### src/rtl/serial_tx_pkg.sv
// serial_tx_pkg: state encoding and shared constants for the serial transmit arbiter.
package serial_tx_pkg;
  localparam int BYTE_W = 8;
  localparam int DEF_GAP_CYCLES = 2;
  localparam int DEF_START_TIMEOUT = 8;
  localparam logic [2:0] ST_IDLE = 3'd0;
  localparam logic [2:0] ST_LOAD = 3'd1;
  localparam logic [2:0] ST_SEND = 3'd2;
  localparam logic [2:0] ST_WAIT_START = 3'd3;
  localparam logic [2:0] ST_WAIT_DONE = 3'd4;
  localparam logic [2:0] ST_GAP = 3'd5;
endpackage

### src/rtl/rr_priority_pick.sv
// rr_priority_pick: find-first-set over req starting at ptr, wrapping modulo N.
module rr_priority_pick #(
  parameter int N = 4,
  parameter int W = $clog2(N)
) (
  input  logic [N-1:0] req,
  input  logic [W-1:0] ptr,
  output logic [N-1:0] onehot,
  output logic [W-1:0] idx,
  output logic         valid
);
  logic [W-1:0] j;
  // Scan from the farthest slot back toward ptr so the nearest hit wins.
  always_comb begin
    idx = '0;
    j = '0;
    for (int i = N - 1; i >= 0; i--) begin
      j = W'((int'(ptr) + i) % N);
      idx = req[j] ? j : idx;
    end
  end
  assign valid = |req;
  assign onehot = valid ? N'(1) << idx : '0;
endmodule

### src/rtl/serial_tx_arbiter.sv
// serial_tx_arbiter: round-robin sharing of one serial transmitter among NUM_REQ byte clients.
module serial_tx_arbiter
  import serial_tx_pkg::*;
#(
  parameter int NUM_REQ = 4,
  parameter int GAP_CYCLES = DEF_GAP_CYCLES,
  parameter int START_TIMEOUT = DEF_START_TIMEOUT
) (
  input  logic                      clk,
  input  logic                      rst_n,
  input  logic [NUM_REQ-1:0]        req,
  input  logic [BYTE_W*NUM_REQ-1:0] req_data,
  output logic [NUM_REQ-1:0]        ack,
  output logic [NUM_REQ-1:0]        grant,
  output logic                      tx_send,
  output logic [BYTE_W-1:0]         tx_data,
  input  logic                      tx_busy,
  output logic                      err
);
  localparam int IDX_W = $clog2(NUM_REQ);
  logic [1:0] rst_sync;
  logic arst_n;
  logic [2:0] state;
  logic [IDX_W-1:0] rr, cur, pick_idx;
  logic [NUM_REQ-1:0] pick_onehot;
  logic pick_valid, timeout, fin;
  logic [7:0] tocnt;
  logic [3:0] gapcnt;
  logic [BYTE_W-1:0] pick_byte;
  // Reset asserts immediately but releases two clocks after rst_n rises.
  always_ff @(posedge clk or negedge rst_n)
    if (!rst_n) rst_sync <= '0;
    else rst_sync <= {rst_sync[0], 1'b1};
  assign arst_n = rst_sync[1];
  rr_priority_pick #(.N(NUM_REQ), .W(IDX_W)) u_pick (
    .req(req),
    .ptr(rr),
    .onehot(pick_onehot),
    .idx(pick_idx),
    .valid(pick_valid)
  );
  assign pick_byte = req_data[BYTE_W*pick_idx +: BYTE_W];
  assign timeout = state == ST_WAIT_START && !tx_busy && tocnt == 8'(START_TIMEOUT - 1);
  assign fin = timeout || (state == ST_WAIT_DONE && !tx_busy);
  always_ff @(posedge clk or negedge arst_n)
    if (!arst_n) begin
      state <= ST_IDLE;
      grant <= '0;
      ack <= '0;
      tx_send <= 1'b0;
      tx_data <= '0;
      err <= 1'b0;
      rr <= '0;
      cur <= '0;
      tocnt <= '0;
      gapcnt <= '0;
    end else begin
      ack <= '0;
      tx_send <= 1'b0;
      case (state)
        ST_IDLE:
          if (pick_valid) begin
            grant <= pick_onehot;
            cur <= pick_idx;
            tx_data <= pick_byte;
            state <= ST_LOAD;
          end
        ST_LOAD: begin
          tx_send <= 1'b1;
          state <= ST_SEND;
        end
        ST_SEND: begin
          tocnt <= '0;
          state <= ST_WAIT_START;
        end
        ST_WAIT_START:
          if (tx_busy) state <= ST_WAIT_DONE;
          else tocnt <= tocnt + 8'd1;
        ST_WAIT_DONE: ;
        ST_GAP:
          if (gapcnt == 4'(GAP_CYCLES - 1)) state <= ST_IDLE;
          else gapcnt <= gapcnt + 4'd1;
        default: state <= ST_IDLE;
      endcase
      // A timed-out frame is retired exactly like a completed one, plus the sticky error.
      if (fin) begin
        ack <= grant;
        grant <= '0;
        rr <= (cur == IDX_W'(NUM_REQ - 1)) ? '0 : cur + IDX_W'(1);
        gapcnt <= '0;
        state <= (GAP_CYCLES == 0) ? ST_IDLE : ST_GAP;
      end
      if (timeout) err <= 1'b1;
    end
endmodule

### config.mk
export PLATFORM = ihp-sg13g2
export DESIGN_NAME = serial_tx_arbiter
export DESIGN_NICKNAME = d
export VERILOG_FILES = /design/src/rtl/serial_tx_pkg.sv /design/src/rtl/rr_priority_pick.sv /design/src/rtl/serial_tx_arbiter.sv
export SDC_FILE = /design/constraint.sdc
export NUM_CORES = 1
export LEC_CHECK = 0
export BUFFER_PORTS_ARGS = -buffer_cell sg13g2_buf_2
export CAP_MARGIN = 10
export CORE_UTILIZATION = 31
export DETAILED_ROUTE_END_ITERATION = 8
export SLEW_MARGIN = 20
export SYNTH_ARGS = -nofsm -noshare
export SYNTH_HDL_FRONTEND = slang
export SYNTH_HIERARCHICAL = 1
export SYNTH_SLANG_ARGS = --single-unit
### constraint.sdc
create_clock -name clk -period 2.8 [get_ports clk]
set_input_delay 0.42 -clock clk [delete_from_list [all_inputs] [get_ports clk]]
set_output_delay 0.42 -clock clk [all_outputs]
set_load 0.02 [all_outputs]
======== Yosys cells after proc, flatten, opt, wreduce, memory -nomap -nowiden ========
Index checks and enable logic that the tools add are counted.
storage, ports and cells
  register bits ........................... 39
  input bits .............................. 39
  output and inout port bits .............. 18
cells by class
  add/subtract/negate cells ............... 6
  magnitude comparators ................... 4
  equal/unequal tests ..................... 14
  shift operators ......................... 2
  multiplexer cells ....................... 28
  reductions and logical operators ........ 16
operators by type and width
  operator             number
  $shiftx 32x6->8      1
  $mux 4               7
  $pmux 3 s6           1
  $pmux 8 s2           1
  $lt 2x3->1 const B   4
  $mux 3               4
  $mux 2               5
  $add 8x1->8 const B  1
  $bmux 1 s2           4
  $eq 8x3->1 const B   1
  $mux 8               1
  $reduce_and 2->1     4
  $reduce_bool 2->1    4
  $eq 3x2->1 const B   2
  $eq 3x3->1 const B   2
  $ne 2x2->1 const B   3
  $ne 3x3->1 const B   2
  $mux 1               5
  $add 2x1->2 const B  2
  $add 2x2->2 const B  2
  $add 4x1->4 const B  1
  $eq 4x1->1 const B   1
  $reduce_and 4->1     1
  $reduce_or 4->1      1
  8 further kinds      10

======== Longest topological paths before layout ========
Gate-level depths: netlist of run 1.
  depth in word-level cells ............... 11
  depth in mapped cells ................... 7
  depth with buffers taken out ............ 6

======== Cells and area by module ========
The synthesis of run 1 kept the hierarchy.
modules (own cells, without submodules)
  module             instances  cells each  area an instance (um^2)
  serial_tx_arbiter  1          171         3,523.5
  rr_priority_pick   1          33          306.6

======== Worst setup path after synthesis of run 1 ========
Ideal clock, no wire load.
  kind .................................... input to register
  from .................................... input port req[0]
  to ...................................... register tx_data[0]
  setup time .............................. 122 ps
  arrival ................................. 1,404 ps
  required time ........................... 2,678 ps
  setup slack ............................. 1,274 ps
  cell stages on the path ................. 6
  path buffers ............................ 1
  path through ............................ inv_1 > o21ai_1 > a221oi_1 > buf_1 > mux4_1 > mux2_1
between the ends
  word-level cells in the longest chain between the ends .. 7
RTL lines
  what                          line                     source
  start, declared               serial_tx_arbiter.sv:11  input logic [NUM_REQ-1:0] req,
  $bmux 1 s2                    rr_priority_pick.sv:19   idx = req[j] ? j : idx;
  $mux 1 (implied by the code)  rr_priority_pick.sv:19
  $mux 2 (3 in a row)           rr_priority_pick.sv:19
  $mux 2 *                      rr_priority_pick.sv:19
  named net pick_idx[0]         serial_tx_arbiter.sv:24  logic [IDX_W-1:0] rr, cur, pick_idx;
  $shiftx 32x6->8 *             serial_tx_arbiter.sv:42  assign pick_byte = req_data[BYTE_W*pick_idx +: BYTE_W];
  end signal, assigned          serial_tx_arbiter.sv:65  tx_data <= pick_byte;
  end, declared                 serial_tx_arbiter.sv:16  output logic [BYTE_W-1:0] tx_data,
Mark *: on every way through the listed nets, which the timed path passes. The rest lies on a longest branch. The select of a mux whose other input is x is not followed.
A chain may end at the register's enable or synchronous reset.

======== Worst setup path after layout of run 1 ========
  from .................................... register rr[1]
  to ...................................... register tx_data[1]
between the ends
  word-level cells in the longest chain between the ends .. 8
RTL lines
  what                          line                     source
  start, declared               serial_tx_arbiter.sv:24
  start signal, assigned        serial_tx_arbiter.sv:89  rr <= (cur == IDX_W'(NUM_REQ - 1)) ? '0 : cur + IDX_W'(1);
  $add 2x2->2                   rr_priority_pick.sv:18   j = W'((int'(ptr) + i) % N);
  $bmux 1 s2                    rr_priority_pick.sv:19
  $mux 1 (implied by the code)  rr_priority_pick.sv:19
  $mux 2 (3 in a row)           rr_priority_pick.sv:19
  $mux 2 *                      rr_priority_pick.sv:19
  named net pick_idx[0]         serial_tx_arbiter.sv:24
  $shiftx 32x6->8 *             serial_tx_arbiter.sv:42
Marks and branches as above.

==> out/metrics.yaml, run 1 <==
logic_synthesis:
  synth.net_count: 243
  syn_area_um2: 3830
  synthFlopType: "dfrbpq_1"
  synthCells: 204
  ys_ff_latch: 39
  yosysMostFrequentCell: "dfrbpq_1"
  yosys.area.top_type: "dfrbpq_1"
  yosysUniqueCellTypes: 35
  yosys-top-cells-count: "dfrbpq_1, nand2_1, nor2_1, a21oi_1"
  synth_top_area_share: 0.499
  syn_avg_cell_area_um2: 18.8
  ys_warn_count: 4
  synthTopCellsByArea: "dfrbpq_1, mux4_1, mux2_1, nand2_1, a21oi_1"
  synth.yosys.seq_area_share: 0.499
finish:
  fin_util: 0.366
  areaGrowthSynthToFinish_pct: 16.2
  layout-drive-gt1-share: 0.251
  layout.nets: 315
  antenna_cells: 0
  layoutNonFillerInstCount: 275
routing:
  drc: 0
  wl_per_cell_um: 24.5
  viasPerCell: 5.97
  ant_nets: 0
  vias: 1642
  wl_mm: 6.73
  drt_iter0_drc: 45
  drtPass1Iterations: 4
sta:
  slew_headroom: 0.846
  fin_crit_ns: 1.62
  worst_slack_ns: 1.18
  tightest_slew_ns: 0.387
  hold_violations: 0
  clock_skew_ns: 0.00618
  rsz0062_at_grt: "no"
  min_period_over_period: 0.579
  drv_slew: 0
  drv_fanout: 0
  finalSetupViolCount: 0
  finalSetupTns_ns: 0
  fmax_mhz: 617
worst_setup_path:
  critPathRequiredTime_ns: 2.91
  crit_path_start_kind: "flop"
  crit_path_start: "rr[1]"
  crit_fanout: 8
  reg2reg_depth: 6
  rr_endpoint: "tx_data[1]"
  critical_path.endpoint: "tx_data[1]"
  critPathArrivalTime_ns: 1.73
  rr_startpoint: "rr[1]"
  crit_type: "reg2reg"
  r2r_slack_ns: 1.18
  critPathCaptureType: "flop"
floorplanning:
  design.core.area_um2: 12200
  dieArea_um2: 21400
  boundaryPins: 57
  start_util: 0.315
  die_w_um: 146
  die_h_um: 146
  rows: 29
  tapCellCount: 0
clock_network:
  clk_latency_ns: 0.22
  cts_buffers: 9
  cts.sinks: 39
  post-cts-setup-buffers: 0
  tritoncts: "done"
  cts_max_path_buffers: 2
  cts_root_buf: "buf_4"
  htreeDepth: 3
  ctsResizeCount: 0
  path_clk_slew_ns: 0.04
  cts-hold-fix-buffers: 0
job:
  cap_violations: 0
grt:
  grt_pass1_wl_mm: 10.8
  grt_max_degree: 9
  overflow: 0
  antenna_found_initial: 0
  grt_pass1_vias: 1726
  grt_use_total: 0.0449
placement:
  port_buffers: 56
  gp_congestion: 0.524
  pre_cts_slack_ns: 0.997
  dp.cells: 265
  dp_hpwl_mm: 5.35
min_path:
  hp-class: "reg2reg"
status:
  status: "finished, final reports clean"
power:
  ir_drop_v: 0.00262
  p_per_area_nw_per_um2: 440
  leakage_nw: 502
==> state kept, by name (all words and copies together), names as in the netlist <==
name,flops
ack,4
grant,4
tocnt,8
rr,2
err,1
state,3
rst_sync,2
cur,2
gapcnt,4
tx_data,8
tx_send,1
==> through the flow <==
step,power [mW],hold WS [ns],area (um^2)
final,1.96,0.199,4450
after global routing,2.07,0.201,4450
after CTS,1.98,0.200,4450
after detailed placement,1.74,0.189,4310
after global placement,1.73,0.187,4310
after floorplan,1.59,0.184,3830
==> worst min path at each step <==
stage,start,slack [ns],cells after the start,endpoint
after floorplan,rst_sync[0],0.18,0,rst_sync[1]
after global placement,rst_sync[0],0.19,0,rst_sync[1]
after detailed placement,rst_sync[0],0.19,0,rst_sync[1]
after CTS,rst_sync[0],0.20,0,rst_sync[1]
after global routing,rst_sync[0],0.20,0,rst_sync[1]
final,rst_sync[0],0.20,0,rst_sync[1]
==> critical path, stage by stage, from the launching register on <==
cell and delay (ns):
dfrbpq_1 0.25, buf_1 0.16, o21ai_1 0.09, a221oi_1 0.20, buf_1 0.37, mux4_1 0.33
mux2_1 0.11
==> per-layer routing <==
metal | routed length [um] | up-vias | global-route usage | share of wire
Metal2 | 3890 | 732 | 0.117 | 0.58
Metal5 | 0 | - | 0 | 0
Metal3 | 2720 | 16 | 0.0683 | 0.40
Metal1 | - | 894 | - | -
Metal4 | 119 | 0 | 0 | 0.018
==> area by class of cell <==
class                   count  area [um^2]
flip-flops and latches     39         1910
multi-input cells         144         1720
clock buffers               9          131
tie cells                   1         7.26
clock inverters             1         5.44
inverters                  11         65.3
fillers                   784         7700
repair buffers             70          610
==> cells in the final DEF (no fill, tap or decap), drive strengths merged, types with 5 or more instances in the layout <==
master	n
nand2	19
mux4	8
xnor2	6
mux2	13
nor2	16
nor3	8
a21oi	15
o21ai	13
buf	79
or2	5
nand2b	5
a21o	5
and2	7
dfrbpq	39
inv	12
==> logic make-up (layout without fill, tap and decap cells) <==
family | Yosys count | count (layout) | synth area share
and+or+nand+nor | 79 | 79 | 0.184
DFF | 39 | 39 | 0.499
AOI/OAI and AO/OA | 37 | 37 | 0.0976
muxes | 21 | 21 | 0.141
buffers and inverters | 20 | 91 | 0.0497
xor gates and xnor gates | 7 | 7 | 0.0265
other | 1 | 1 | 0.00189
==> report_power, final <==
part / internal [mW] / switching, mW
Clock: 0.119 / 0.117
Sequential: 0.999 / 0.0790
Combinational: 0.330 / 0.314
Note: power is estimated with default switching activity, not from simulation.
==> inputs of run 2 (changes only) <==
==> constraint.sdc (replaced) <==
create_clock -name clk -period 1.45 [get_ports clk]
set_input_delay 0.2175 -clock clk [delete_from_list [all_inputs] [get_ports clk]]
set_output_delay 0.2175 -clock clk [all_outputs]
set_load 0.02 [all_outputs]
==> out/metrics.yaml, run 2 (same netlist as run 1, synthesis figures left out) <==
clock_network:
  cts_root_buf: "buf_4"
  cts.sinks: 39  # unchanged
  path_clk_slew_ns: 0.04  # about the same
  cts-hold-fix-buffers: 0  # unchanged
  clk_latency_ns: 0.22  # about the same
  cts_max_path_buffers: 2  # unchanged
  ctsResizeCount: 0  # unchanged
  cts_buffers: 9  # unchanged
  tritoncts: "done"
  post-cts-setup-buffers: 0  # unchanged
  htreeDepth: 3  # unchanged
sta:
  rsz0062_at_grt: "no"
  slew_headroom: 0.896  # +0.0501
  drv_fanout: 0  # unchanged
  tightest_slew_ns: 0.261  # -0.126 ns
  clock_skew_ns: 0.00221  # -0.00398 ns
  finalSetupTns_ns: 0  # unchanged
  fin_crit_ns: 1.28  # -0.341 ns
  worst_slack_ns: 0.170  # -1.01 ns
  finalSetupViolCount: 0  # unchanged
  min_period_over_period: 0.883  # +0.304
  drv_slew: 0  # unchanged
  fmax_mhz: 781  # +27%
  hold_violations: 0  # unchanged
routing:
  wl_metal3_mm: 2.81  # +3.5%
  wl_metal2_mm: 3.89  # about the same
  drc: 0  # unchanged
  drtPass1Iterations: 4  # unchanged
  wl_per_cell_um: 24.3  # -0.72%
  drt_iter0_drc: 58  # +29%
  vias: 1631  # -0.67%
  ant_nets: 0  # unchanged
  viasPerCell: 5.80  # -2.8%
  routed-wl-metal4_um: 123  # +3.4%
  wl_mm: 6.82  # +1.4%
worst_setup_path:
  path_delay_family: "buffers and inverters"
  path_buf_inv: 2  # unchanged
  critPathArrivalTime_ns: 1.39  # -0.34 ns
  slowest_stage: "dfrbpq_1"
  worstPathCellList: "buf_1 -> or2_1 -> nor2_1 -> a221oi_1 -> buf_1 -> mux4_1 -> mux2_1"
  crit_path_max_incr_delay_ns: 0.25  # -0.12 ns
  crit_path_start_kind: "flop"
  critPathCaptureType: "flop"
  cp_common_cell: "buf_1"
  critPathRequiredTime_ns: 1.56  # -1.35 ns
  crit_type: "reg2reg"
  crit_fanout: 7  # -1
finish:
  final_cell_mix: "buf_2, dfrbpq_1, nand2_1, buf_1, nor2_1"
  layoutNonFillerInstCount: 281  # +2.2%
  top_regs: "tocnt x8, tx_data x8"
  n_fill_cell: 773  # -1.4%
  areaGrowthSynthToFinish_pct: 17.5
  layout.nets: 321  # +1.9%
  final_cell_area_um2: 4500  # +1.1%
  multi_input_comb_area_um2: 1720  # unchanged
  seq_area_um2: 1910  # unchanged
  layout-drive-gt1-share: 0.249  # -0.00180
  antenna_cells: 0  # unchanged
  final_common_cell: "buf_2"
grt:
  grt_use_total: 0.0457  # +0.000749
  grt_max_degree: 9  # unchanged
  antenna_found_initial: 0  # unchanged
  grt_pass1_vias: 1721  # -0.29%
  overflow: 0  # unchanged
  grt_pass1_wl_mm: 10.7  # -0.53%
floorplanning:
  die_w_um: 146  # unchanged
  boundaryPins: 57  # unchanged
  rows: 29  # unchanged
  tapCellCount: 0  # unchanged
  die_h_um: 146  # unchanged
  start_util: 0.315  # unchanged
  design.core.area_um2: 12200  # unchanged
  dieArea_um2: 21400  # unchanged
placement:
  gp_congestion: 0.526  # +0.42%
  dp_hpwl_mm: 5.59  # +4.6%
  place_area_um2: 4370  # +1.2%
  port_buffers: 56  # unchanged
  dp.cells: 271  # +2.3%
  pre_cts_slack_ns: 0.0665  # -0.930 ns
power:
  p_per_area_nw_per_um2: 841  # +91%
  ir_drop_v: 0.00622  # +140%
  leakage_nw: 500  # -0.37%
min_path:
  hp-class: "in2async"
status:
  status: "finished, final reports clean"
job:
  cap_violations: 0  # unchanged
[run 2: cell types whose count changed in the layout (fill, tap and decap cells not counted), sizes merged]
cell  delta
buf      +6
[run 2: cell type report]
type | instances | share of cell area
tie | 1 | 0.00161
multi-input combinational | 144 | 0.383
clock inverter | 1 | 0.00121
clock buffer | 9 | 0.0290
inverter | 11 | 0.0145
timing repair buffer | 76 | 0.147
sequential | 39 | 0.424
[run 2: through the flow]
step	power [mW]	hold slack, ns	utilization
floorplan	3.07	0.184	-
global placement	3.35	0.186	0.359
detailed placement	3.37	0.208	0.359
CTS	3.83	0.158	0.370
global route	4.00	0.142	0.370
finish	3.79	0.170	0.370
[run 2: worst paths after layout]
| kind | startpoint | to | depth (start not counted) | slack (ns) |
|---|---|---|---|---|
| worst max register to register | rr[1] | tx_data[1] | 7 | 0.17 |
| worst min register to register | rst_sync[0] | rst_sync[1] | 0 | 0.22 |
| worst max-delay path | rr[1] | tx_data[1] | 7 | 0.17 |
| min in group clk | rst_sync[0] | rst_sync[1] | 0 | 0.22 |
| worst min-delay path | rst_n | rst_sync[1] | 1 | 0.17 |
| max in group asynchronous | rst_sync[1] | tocnt[0] | 1 | 0.71 |
[run 2: layer usage]
layer   vias to the layer above  GRT usage  share of wire
Metal4                        0          0          0.018
Metal2                      686      0.121           0.57
Metal3                       32     0.0680           0.41
Metal1                      913          -              -
Metal5                        -          0              0
[run 2: report_power, final]
part	internal [mW]	switching, mW
Combinational	0.650	0.591
Clock	0.229	0.223
Sequential	1.93	0.165
==> inputs of run 3 (changes only) <==
--- a/config.mk
+++ b/config.mk
@@ -5,8 +5,10 @@
 export SDC_FILE = /design/constraint.sdc
 export NUM_CORES = 1
 export LEC_CHECK = 0
+export ABC_AREA = 1
 export BUFFER_PORTS_ARGS = -buffer_cell sg13g2_buf_2
 export CAP_MARGIN = 10
+export CORE_MARGIN = 20
 export CORE_UTILIZATION = 31
 export DETAILED_ROUTE_END_ITERATION = 8
 export SLEW_MARGIN = 20
==> out/metrics.yaml, run 3 <==
grt:
  antenna_found_initial: 0  # unchanged
  grt_pass1_wl_mm: 11.8  # +9.9%
  grt_pass1_vias: 2033  # +18%
  grt_max_degree: 9  # unchanged
  overflow: 0  # unchanged
  grt_use_total: 0.0444  # -0.00124
clock_network:
  htreeDepth: 3  # unchanged
  tritoncts: "done"
  cts_buffers: 9  # unchanged
  clk_latency_ns: 0.23  # about the same
  cts_max_path_buffers: 2  # unchanged
  cts_root_buf: "buf_4"
  path_clk_slew_ns: 0.04  # about the same
  cts.sinks: 39  # unchanged
sta:
  rsz0062_at_grt: "yes"
  fmax_mhz: 712  # -8.9%
  clock_skew_ns: 0.00492  # +0.00272 ns
  fin_crit_ns: 1.41  # +0.125 ns
  drv_fanout: 0  # unchanged
  finalSetupViolCount: 0  # unchanged
  drv_slew: 0  # unchanged
  tightest_slew_ns: 0.254  # -0.00699 ns
  slew_headroom: 0.899  # +0.00279
  worst_slack_ns: 0.0450  # -0.125 ns
  min_period_over_period: 0.969  # +0.0860
  hold_violations: 0  # unchanged
power:
  leakage_nw: 496  # -0.82%
  power_frac_clock: 0.089  # -0.030
  p_sw_frac: 0.336  # +0.0773
  comb_power_share: 0.496  # +0.168
  p_int_mw: 3.42  # +22%
  p_total_mw: 5.16  # +36%
  p_per_area_nw_per_um2: 1050  # +24%
  net-switching-power_mw: 1.73  # +77%
  ir_drop_v: 0.0119  # +92%
  p_seq_frac: 0.414  # -0.139
placement:
  pre_cts_slack_ns: -0.0236  # -0.0900 ns
  port_buffers: 56  # unchanged
  place_area_um2: 4640  # +6.3%
  dp_hpwl_mm: 6.04  # +7.9%
  gp_congestion: 0.569  # +8.1%
worst_setup_path:
  crit_fanout: 8  # +1
  critPathArrivalTime_ns: 1.51  # +0.12 ns
  critPathCaptureType: "flop"
  crit_path_start_kind: "flop"
  crit_path_max_incr_delay_ns: 0.20  # -0.05 ns
  cp_common_cell: "nand2_2"
  critPathRequiredTime_ns: 1.56  # about the same
  worstPathCellList: "buf_8 -> inv_8 -> nand2_2 -> nand2_2 -> nand2_2 -> nor2b_2 -> nand2_2 -> nand2_2 -> nand2_2 -> buf_8 -> buf_2 -> o21ai_1 -> o21ai_1 -> mux2_1"
  crit_type: "reg2reg"
  slowest_stage: "dfrbpq_2"
routing:
  wl_per_cell_um: 21.0  # -13%
  wl_metal2_mm: 3.87  # -0.39%
  wl_metal3_mm: 3.63  # +29%
  routed-wl-metal4_um: 85  # -31%
  drt_iter0_drc: 65  # +12%
  wl_mm: 7.59  # +11%
  drc: 0  # unchanged
  vias: 1976  # +21%
  drtPass1Iterations: 4  # unchanged
  viasPerCell: 5.47  # -5.7%
  ant_nets: 0  # unchanged
  top_layer_used: "Metal4"
floorplanning:
  dieArea_um2: 23800  # +11%
  design.core.area_um2: 12500  # +2.6%
  tapCellCount: 0  # unchanged
  boundaryPins: 57  # unchanged
  start_util: 0.324  # +0.00875
  rows: 29  # unchanged
  die_w_um: 154  # +5.5%
  die_h_um: 154  # +5.5%
min_path:
  hp-class: "in2async"
finish:
  final_cell_mix: "buf_2, dfrbpq_1, nand2_1"
  areaGrowthSynthToFinish_pct: 21.8
  top_regs: "tocnt x8, tx_data x8"
  final_cell_area_um2: 4920  # +9.3%
  layout-drive-gt1-share: 0.327  # +0.0778
  final_common_cell: "buf_2"
  antenna_cells: 0  # unchanged
  layout.nets: 401  # +25%
logic_synthesis:
  yosysUniqueCellTypes: 28  # -20%
  synthFlopType: "dfrbpq_1"
  yosys-top-cells-count: "dfrbpq_1, nand2_1, o21ai_1, inv_1, nor2_1"
  synthCells: 275  # +35%
  synth_top_area_share: 0.473  # -0.0258
  synth.yosys.seq_area_share: 0.473  # -0.0258
  yosys.area.top_type: "dfrbpq_1"
  synth.net_count: 314  # +29%
  ys_warn_count: 4  # unchanged
  synthTopCellsByArea: "dfrbpq_1, o21ai_1, nand2_1, inv_1, nor2_1"
  syn_area_um2: 4040  # +5.4%
  syn_avg_cell_area_um2: 14.7  # -22%
  ys_ff_latch: 39  # unchanged
status:
  status: "finished, final reports clean"
job:
  cap_violations: 0  # unchanged
-- run 3: logic make-up after synthesis --
group	Yosys count	synth area share
compound gates	53	0.121
xor+xnor	2	0.00719
buf+inv	46	0.0885
flops	39	0.473
mux	8	0.0359
other cells	1	0.00180
simple gates	126	0.272
-- run 3: final timing paths --
kind / startpoint / endpoint / slack (ns) / depth (start not counted)
hold reg to reg: rst_sync[0] / rst_sync[1] / 0.19 / 0
setup reg to reg: rr[0] / tx_data[2] / 0.04 / 14
setup / recovery: rr[0] / tx_data[2] / 0.04 / 14
min in group clk: rst_sync[0] / rst_sync[1] / 0.19 / 0
hold / removal: rst_n / rst_sync[1] / 0.16 / 1
max in group asynchronous: rst_sync[1] / grant[2] / 0.62 / 2
-- run 3: timing repair --
action,CTS,global route
gates resized for setup,2,16
setup buffers,0,6
pin swaps,0,7
endpoints found under the setup margin,3,8
hold buffers,0,0
-- run 3: worst max-delay path, delay by kind of cell (launching register included) --
family,cells,cell delay [ns]
multiplexers,1,0.12
flip-flops,1,0.20
AND/OR/NAND/NOR,7,0.46
AO/OA/AOI/OAI,2,0.20
buffers and inverters,4,0.31
-- run 3: final cells by class --
class                   instances  area, um^2
fillers                       804        7550
flip-flops and latches         39        1910
multi-input cells             189        1780
repair buffers                 83         840
inverters                      39         243
clock buffers                   9         131
tie cells                       1        7.26
clock inverters                 1        5.44
-- run 3: per-layer routing --
| metal | vias to the layer above | track usage |
|---|---|---|
| Metal1 | 1087 | - |
| Metal3 | 24 | 0.0773 |
| Metal5 | - | 0 |
| Metal2 | 865 | 0.103 |
| Metal4 | 0 | 0 |
-- run 3: stage by stage --
stage                     utilization  cells  setup TNS (ns)  hold slack (ns)
after floorplan                     -    275               0            0.184
after global placement          0.372    345               0            0.185
after detailed placement        0.372    345         -0.0396            0.184
after CTS                       0.384    355               0            0.155
after global routing            0.395    361          -0.167            0.139
final                           0.395    361               0            0.162
-- run 3: power by group through the flow --
stage	clock network (mW)	registers (mW)	logic (mW)
floorplan	0	2.23	1.52
global placement	0	2.14	2.21
detailed placement	0	2.14	2.26
CTS	0.477	2.14	2.27
global route	0.518	2.16	2.84
finish	0.461	2.14	2.56
